===== config.mk =====
export PLATFORM = ihp-sg13g2
export DESIGN_NAME = rst_seq_flat
export DESIGN_NICKNAME = d
export VERILOG_FILES = /design/src/rtl/rst_seq_pkg.sv /design/src/rtl/rst_seq_if.sv /design/src/rtl/rst_seq_timer.sv /design/src/rtl/rst_seq.sv /design/src/flat_wrapper.sv
export SDC_FILE = /design/constraint.sdc
export NUM_CORES = 1
export LEC_CHECK = 0
export BUFFER_PORTS_ARGS = -buffer_cell sg13g2_buf_2
export CORE_MARGIN = 25
export CORE_UTILIZATION = 58
export CTS_CLUSTER_DIAMETER = 50
export DETAILED_ROUTE_END_ITERATION = 6
export GPL_ROUTABILITY_DRIVEN = 0
export MAX_ROUTING_LAYER = Metal4
export PLACE_DENSITY = 0.86
export SLEW_MARGIN = 20
export SYNTH_ARGS = -nofsm -noshare
export SYNTH_HDL_FRONTEND = slang
export SYNTH_SLANG_ARGS = --single-unit

===== constraint.sdc =====
create_clock -name clk -period 1.2 [get_ports clk]
set_input_delay 0.12 -clock clk [delete_from_list [all_inputs] [get_ports clk]]
set_output_delay 0.12 -clock clk [all_outputs]
set_load 0.05 [all_outputs]

===== src/rtl/rst_seq_pkg.sv =====
// Purpose : shared types and helpers for the reset sequencer.
// Latency : n/a (declarations only).
// Backpressure: n/a.
// Contents: rst_seq_state_t FSM encoding, stage_w() width of the stage counter.
package rst_seq_pkg;

  typedef enum logic [1:0] {
    HOLD    = 2'd0,
    RELEASE = 2'd1,
    RUN     = 2'd2,
    EXPIRED = 2'd3
  } rst_seq_state_t;

  // Width needed to count 0..n released domains inclusive.
  function automatic int unsigned stage_w(input int unsigned n);
    return $clog2(n + 1);
  endfunction

endpackage


===== src/rtl/rst_seq_if.sv =====
// Purpose : bundle of control/status signals between the sequencer and its consumer.
// Latency : n/a (wires only).
// Backpressure: none; all signals are levels.
// Signals : soft_rst_req (consumer -> sequencer), dom_rst_n, stage_idx, seq_done,
//           timeout (sequencer -> consumer). master = sequencer side, slave = consumer.
interface rst_seq_if #(
  parameter int unsigned NUM_DOM = 4
);
  import rst_seq_pkg::*;

  localparam int unsigned SW = stage_w(NUM_DOM);

  logic               soft_rst_req;
  logic [NUM_DOM-1:0] dom_rst_n;
  logic [SW-1:0]      stage_idx;
  logic               seq_done;
  logic               timeout;

  modport master (
    input  soft_rst_req,
    output dom_rst_n,
    output stage_idx,
    output seq_done,
    output timeout
  );

  modport slave (
    output soft_rst_req,
    input  dom_rst_n,
    input  stage_idx,
    input  seq_done,
    input  timeout
  );

endinterface


===== src/rtl/rst_seq_timer.sv =====
// Purpose : CNT_W-bit up-counter with synchronous clear-to-1 and terminal-match flag.
// Latency : count updates on the edge after clr_i/inc_i; match_o is combinational on the count.
// Backpressure: none.
// Ports   : clk, rst_i (sync, to 0), clr_i (load 1, wins over inc_i), inc_i,
//           term_i (terminal value), match_o (count == term_i).
module rst_seq_timer #(
  parameter int unsigned CNT_W = 16
) (
  input  logic             clk,
  input  logic             rst_i,
  input  logic             clr_i,
  input  logic             inc_i,
  input  logic [CNT_W-1:0] term_i,
  output logic             match_o
);

  logic [CNT_W-1:0] cnt_q;
  logic [CNT_W-1:0] cnt_d;

  always_comb begin
    cnt_d = cnt_q;
    if (clr_i) begin
      cnt_d = CNT_W'(1);
    end else if (inc_i) begin
      cnt_d = cnt_q + CNT_W'(1);
    end
  end

  always_ff @(posedge clk) begin
    if (rst_i) begin
      cnt_q <= '0;
    end else begin
      cnt_q <= cnt_d;
    end
  end

  assign match_o = (cnt_q == term_i);

endmodule


===== src/rtl/rst_seq.sv =====
// Purpose : releases NUM_DOM reset domains STAGE_CYC apart, then times a RUN_CYC run window.
// Latency : all outputs registered; soft_rst_req/reset take effect on the next edge.
// Backpressure: none; soft_rst_req is a level that holds the sequencer in HOLD.
// Ports   : clk, reset (sync, active-high), bus (rst_seq_if.master).
// Config  : define RST_SEQ_TIMEOUT_EN to build the run timer and EXPIRED state;
//           otherwise RUN is terminal and timeout is tied low.
module rst_seq
  import rst_seq_pkg::*;
#(
  parameter int unsigned NUM_DOM   = 4,
  parameter int unsigned STAGE_CYC = 8,
  parameter int unsigned RUN_CYC   = 100,
  parameter int unsigned CNT_W     = 16
) (
  input logic       clk,
  input logic       reset,
  rst_seq_if.master bus
);

  localparam int unsigned        SW         = stage_w(NUM_DOM);
  localparam logic [SW-1:0]      LAST_STAGE = SW'(NUM_DOM - 1);
  localparam logic [NUM_DOM-1:0] REL_LSB    = NUM_DOM'(1);
  localparam logic [CNT_W-1:0]   STAGE_TERM = CNT_W'(STAGE_CYC);
  localparam logic [CNT_W-1:0]   RUN_TERM   = CNT_W'(RUN_CYC);

  rst_seq_state_t state_q, state_d;

  logic [NUM_DOM-1:0] dom_q, dom_d;
  logic [SW-1:0]      stage_q, stage_d;
  logic               done_q, done_d;
`ifdef RST_SEQ_TIMEOUT_EN
  logic               to_q, to_d;
`endif

  logic             soft_req;
  logic             tmr_rst;
  logic             tmr_clr;
  logic             tmr_inc;
  logic [CNT_W-1:0] tmr_term;
  logic             tmr_match;

  assign soft_req = bus.soft_rst_req;

  // A soft request zeroes the timer exactly like a hard reset.
  assign tmr_rst  = reset | soft_req;
  // One counter serves both phases; only the terminal value changes.
  assign tmr_term = (state_q == RUN) ? RUN_TERM : STAGE_TERM;

  rst_seq_timer #(
    .CNT_W (CNT_W)
  ) u_timer (
    .clk     (clk),
    .rst_i   (tmr_rst),
    .clr_i   (tmr_clr),
    .inc_i   (tmr_inc),
    .term_i  (tmr_term),
    .match_o (tmr_match)
  );

  // State register.
  always_ff @(posedge clk) begin
    if (reset) begin
      state_q <= HOLD;
    end else begin
      state_q <= state_d;
    end
  end

  // Next-state logic.
  always_comb begin
    state_d = state_q;
    if (soft_req) begin
      state_d = HOLD;
    end else begin
      case (state_q)
        HOLD:    state_d = RELEASE;
        RELEASE: begin
          // The last release and the move to RUN share one edge.
          if (tmr_match && (stage_q == LAST_STAGE)) begin
            state_d = RUN;
          end
        end
        RUN: begin
`ifdef RST_SEQ_TIMEOUT_EN
          if (tmr_match) begin
            state_d = EXPIRED;
          end
`endif
        end
        EXPIRED: state_d = EXPIRED;
        default: state_d = HOLD;
      endcase
    end
  end

  // Output / datapath next-values.
  always_comb begin
    dom_d   = dom_q;
    stage_d = stage_q;
    done_d  = done_q;
`ifdef RST_SEQ_TIMEOUT_EN
    to_d    = to_q;
`endif
    tmr_clr = 1'b0;
    tmr_inc = 1'b0;
    if (soft_req) begin
      dom_d   = '0;
      stage_d = '0;
      done_d  = 1'b0;
`ifdef RST_SEQ_TIMEOUT_EN
      to_d    = 1'b0;
`endif
    end else begin
      case (state_q)
        HOLD: tmr_clr = 1'b1;
        RELEASE: begin
          if (tmr_match) begin
            // Shift a 1 in from bit 0 so releases are strictly ascending.
            dom_d   = (dom_q << 1) | REL_LSB;
            stage_d = stage_q + SW'(1);
            tmr_clr = 1'b1;
            if (stage_q == LAST_STAGE) begin
              done_d = 1'b1;
            end
          end else begin
            tmr_inc = 1'b1;
          end
        end
        RUN: begin
`ifdef RST_SEQ_TIMEOUT_EN
          if (tmr_match) begin
            to_d = 1'b1;
          end else begin
            tmr_inc = 1'b1;
          end
`endif
        end
        default: ;
      endcase
    end
  end

  // Output registers.
  always_ff @(posedge clk) begin
    if (reset) begin
      dom_q   <= '0;
      stage_q <= '0;
      done_q  <= 1'b0;
`ifdef RST_SEQ_TIMEOUT_EN
      to_q    <= 1'b0;
`endif
    end else begin
      dom_q   <= dom_d;
      stage_q <= stage_d;
      done_q  <= done_d;
`ifdef RST_SEQ_TIMEOUT_EN
      to_q    <= to_d;
`endif
    end
  end

  assign bus.dom_rst_n = dom_q;
  assign bus.stage_idx = stage_q;
  assign bus.seq_done  = done_q;
`ifdef RST_SEQ_TIMEOUT_EN
  assign bus.timeout   = to_q;
`else
  assign bus.timeout   = 1'b0;
`endif

endmodule

===== src/flat_wrapper.sv =====
// flat-port wrapper written by rule: the top's interface ports become plain ports
module rst_seq_flat import rst_seq_pkg::*;
#(
  parameter int unsigned NUM_DOM   = 4,
  parameter int unsigned STAGE_CYC = 8,
  parameter int unsigned RUN_CYC   = 100,
  parameter int unsigned CNT_W     = 16
)
  (clk, reset, bus_soft_rst_req, bus_dom_rst_n, bus_stage_idx, bus_seq_done, bus_timeout);
  rst_seq_if #(.NUM_DOM(NUM_DOM)) bus_i ();
  input logic clk;
  input logic reset;
  input wire logic [$bits(bus_i.soft_rst_req)-1:0] bus_soft_rst_req;
  output wire logic [$bits(bus_i.dom_rst_n)-1:0] bus_dom_rst_n;
  output wire logic [$bits(bus_i.stage_idx)-1:0] bus_stage_idx;
  output wire logic [$bits(bus_i.seq_done)-1:0] bus_seq_done;
  output wire logic [$bits(bus_i.timeout)-1:0] bus_timeout;
  assign bus_i.soft_rst_req = bus_soft_rst_req;
  assign bus_dom_rst_n = bus_i.dom_rst_n;
  assign bus_stage_idx = bus_i.stage_idx;
  assign bus_seq_done = bus_i.seq_done;
  assign bus_timeout = bus_i.timeout;
  rst_seq #(.NUM_DOM(NUM_DOM), .STAGE_CYC(STAGE_CYC), .RUN_CYC(RUN_CYC), .CNT_W(CNT_W)) u_core (.clk(clk), .reset(reset), .bus(bus_i));
endmodule

==> impl_metrics.env <==
export IMPL_cts_max_path_buffers=2
export IMPL_synth_simple_gate_area_frac=0.267
export IMPL_synth_top_area_cell="dfrbpq_1"
export IMPL_cts_hold_buf=0
export IMPL_critPathKind="flip-flop to flip-flop"
export IMPL_core_area_sq_um=3830
export IMPL_grt_pass1_wl_um=6300
export IMPL_peakVddDrop_mv=7.31
export IMPL_die_h_um=114
export IMPL_syn_to_final_growth_pct=21.1
export IMPL_syn_avg_cell_area_sq_um=17.6
export IMPL_cts_root_buffer="buf_2"
export IMPL_yosysSeqAreaShare=0.532
export IMPL_pwr_density_cell_nw_per_um2=505
export IMPL_power_leakage_nw=70.5
export IMPL_fmax_mhz=848
export IMPL_maxSlewViolCount=0
export IMPL_synth_xor_area_share=0.0909
export IMPL_ant_nets=0
export IMPL_tightest_slew_ns=0.219
export IMPL_fin_nets=193
export IMPL_rr_startpoint="u_core.state_q[1]"
export IMPL_drt_pass1_iterations=5
export IMPL_clk_pin_slew_ns=0.07
export IMPL_total_power_mw=1.47
export IMPL_vias=1088
export IMPL_hp_class="input port to flip-flop"
export IMPL_cap_viol_max_count=0
export IMPL_synth_cells=136
export IMPL_top_layer="Metal4"
export IMPL_end_kind="flip-flop"
export IMPL_crit_fanout=7
export IMPL_diodes=0
export IMPL_status="complete, no violations"
export IMPL_dp_hpwl_um=3020
export IMPL_io_pins=12
export IMPL_initial_core_util=0.625
export IMPL_final_seq_area_sq_um=1290
export IMPL_synth_comb_area_leader="simple AND/OR/NAND/NOR gates"
export IMPL_wl_um=4160
export IMPL_grt_overflow_total=0
export IMPL_path_cells="nor2b_2, nand4_1, buf_1, a21oi_2, nand2_2, mux2_1"
export IMPL_dp_cells=174
export IMPL_crit_arrival_ns=1.26
export IMPL_setup_viol_count_final=0
export IMPL_drc_errors=0
export IMPL_metal4WireLength_um=196
export IMPL_routedWlPerCell_um=21.9
export IMPL_finalSetupTns_ns=0
export IMPL_slowest_stage="dfrbpq_2"
export IMPL_design_area_sq_um=2900
export IMPL_synth_top_cells_by_area="dfrbpq_1 (53%), xor2_1 (6.1%), nor2_1 (5.8%)"
export IMPL_min_delay_start="reset"
export IMPL_tritoncts="built"
export IMPL_netlist_area_sq_um=2400
export IMPL_cp_slowest_stage_delay_ns=0.23
export IMPL_clock_sinks=26
export IMPL_r2r_setup_slack_ns=0.02
export IMPL_grt_max_degree=9
export IMPL_placed_cell_area_sq_um=2680
export IMPL_synth_cell_types=32
export IMPL_antenna_found_initial=0
export IMPL_grt_pass1_vias=1072
export IMPL_final_cells=190
export IMPL_cp_startpoint="u_core.state_q[1]"
export IMPL_required_ns=1.28
export IMPL_port_buffer_count=10
export IMPL_dieArea_sq_um=13100
export IMPL_multi_input_area_sq_um=1100
export IMPL_numCtsBuffers=5
export IMPL_min_period_ns=1.18
export IMPL_htree_num_levels=2
export IMPL_wl_metal3_um=1650
export IMPL_synth_compound_area_share=0.0401
export IMPL_clock_skew_ns=0.00489
export IMPL_period_share=0.983
export IMPL_hold_viol_final=0
export IMPL_clk_latency_ns=0.20
export IMPL_rows=16
export IMPL_first_iter_violations=76
export IMPL_nFillCells=176
export IMPL_grt_setup_unrepaired="yes"
export IMPL_grt_total_usage=0.0609
export IMPL_viasPerCell=5.73
export IMPL_yosysTopAreaCellShare=0.532
export IMPL_die_w_um=114
export IMPL_synth_mux_area_frac=0.0379
export IMPL_layout_drive_gt1_share=0.237
export IMPL_ys_warn_count=1
export IMPL_crit_path_start_kind="flip-flop"
export IMPL_tapCellCount=0
export IMPL_max_slew_margin=0.913
export IMPL_wl_metal2_um=2310
export IMPL_synth_seq_cells=26
export IMPL_drv_fanout=0
==> routing by layer <==
metal / global-route usage / vias to the layer above
Metal2: 0.115 / 492
Metal1: - / 554
Metal3: 0.0659 / 42
Metal5: - / -
Metal4: 0 / 0
==> critical path: cells and delay by family, from the launching register on <==
family	cells	cell delay [ns]
and+or+nand+nor	3	0.45
DFF	1	0.23
muxes	1	0.18
buffers and inverters	1	0.11
AOI/OAI and AO/OA	1	0.10
==> synth_stat cells <==
cell	n
a21o_1	1
a21oi_1	4
a22oi_1	1
and2_1	7
and3_1	1
and4_1	1
buf_1	3
buf_2	1
buf_4	1
dfrbpq_1	26
inv_1	3
mux2_1	5
nand2_1	12
nand2_2	1
nand2b_1	1
nand2b_2	2
nand3_1	6
nand4_1	4
nor2_1	19
nor2_2	2
nor2b_1	3
nor3_1	2
nor4_1	5
nor4_2	1
o21ai_1	4
or2_1	1
or2_2	1
or4_1	1
tiehi	1
tielo	1
xnor2_1	5
xor2_1	10
==> flip-flops by register name (all words and copies together), names as in the netlist <==
signal                flops
u_core.u_timer.cnt_q     16
u_core.bus.seq_done       1
u_core.state_q            2
u_core.bus.dom_rst_n      4
u_core.bus.stage_idx      3
==> worst paths after layout <==
path | cells past startpoint | to
max | 6 | u_core.bus.dom_rst_n[3]
min | 4 | u_core.u_timer.cnt_q[0]
max reg2reg | 6 | u_core.bus.dom_rst_n[3]
min reg2reg | 2 | u_core.bus.seq_done
==> metrics by stage <==
step                      setup WS [ns]  hold slack (ns)   util
after floorplan                   0.102            0.287      -
after global placement          0.00174            0.281  0.700
after detailed placement        -0.0470            0.279  0.700
after CTS                        0.0102            0.172  0.719
after global routing            -0.0393            0.193  0.757
final                            0.0202            0.181  0.757
==> cell usage in the layout, fill, tap and decap left out, types with 6 or more instances in the layout <==
master / Yosys / final
buf_1: 3 / 13
and2_1: 7 / 7
nand3_1: 6 / 6
dfrbpq_1: 26 / 15
nand2_1: 12 / 12
buf_2: 1 / 17
dfrbpq_2: 0 / 11
nor2_1: 19 / 16
tiehi: 1 / 26
xor2_1: 10 / 10
==> area by class of cell <==
cell class,count,area share
Clock buffer,5,0.0156
Clock inverter,2,0.00375
Inverter,3,0.00563
Multi-Input combinational cell,100,0.378
Sequential cell,26,0.446
Tie cell,27,0.0675
Timing Repair Buffer,27,0.0832
==> power breakdown <==
part | internal (mW) | total (mW) | switching [mW]
clock network | 0.0888 | 0.254 | 0.165
logic | 0.0121 | 0.0434 | 0.0313
registers | 1.17 | 1.17 | 0.00346
total | 1.27 | 1.47 | 0.200
==> cell families (layout without fill, tap and decap cells) <==
kind of cell / Yosys count / after routing
and+or+nand+nor: 70 / 70
DFF: 26 / 26
xor gates and xnor gates: 15 / 15
AOI/OAI and AO/OA: 10 / 10
buffers and inverters: 8 / 37
muxes: 5 / 5
other: 2 / 27
==> repair_timing <==
item,in CTS,in global routing
setup buffers,0,9
setup endpoints to repair,19,23
hold endpoints to repair,0,0
cloned,0,0
resized for setup,5,18
pin swaps,1,5
No activity file was read; power rests on OpenSTA's default activity.
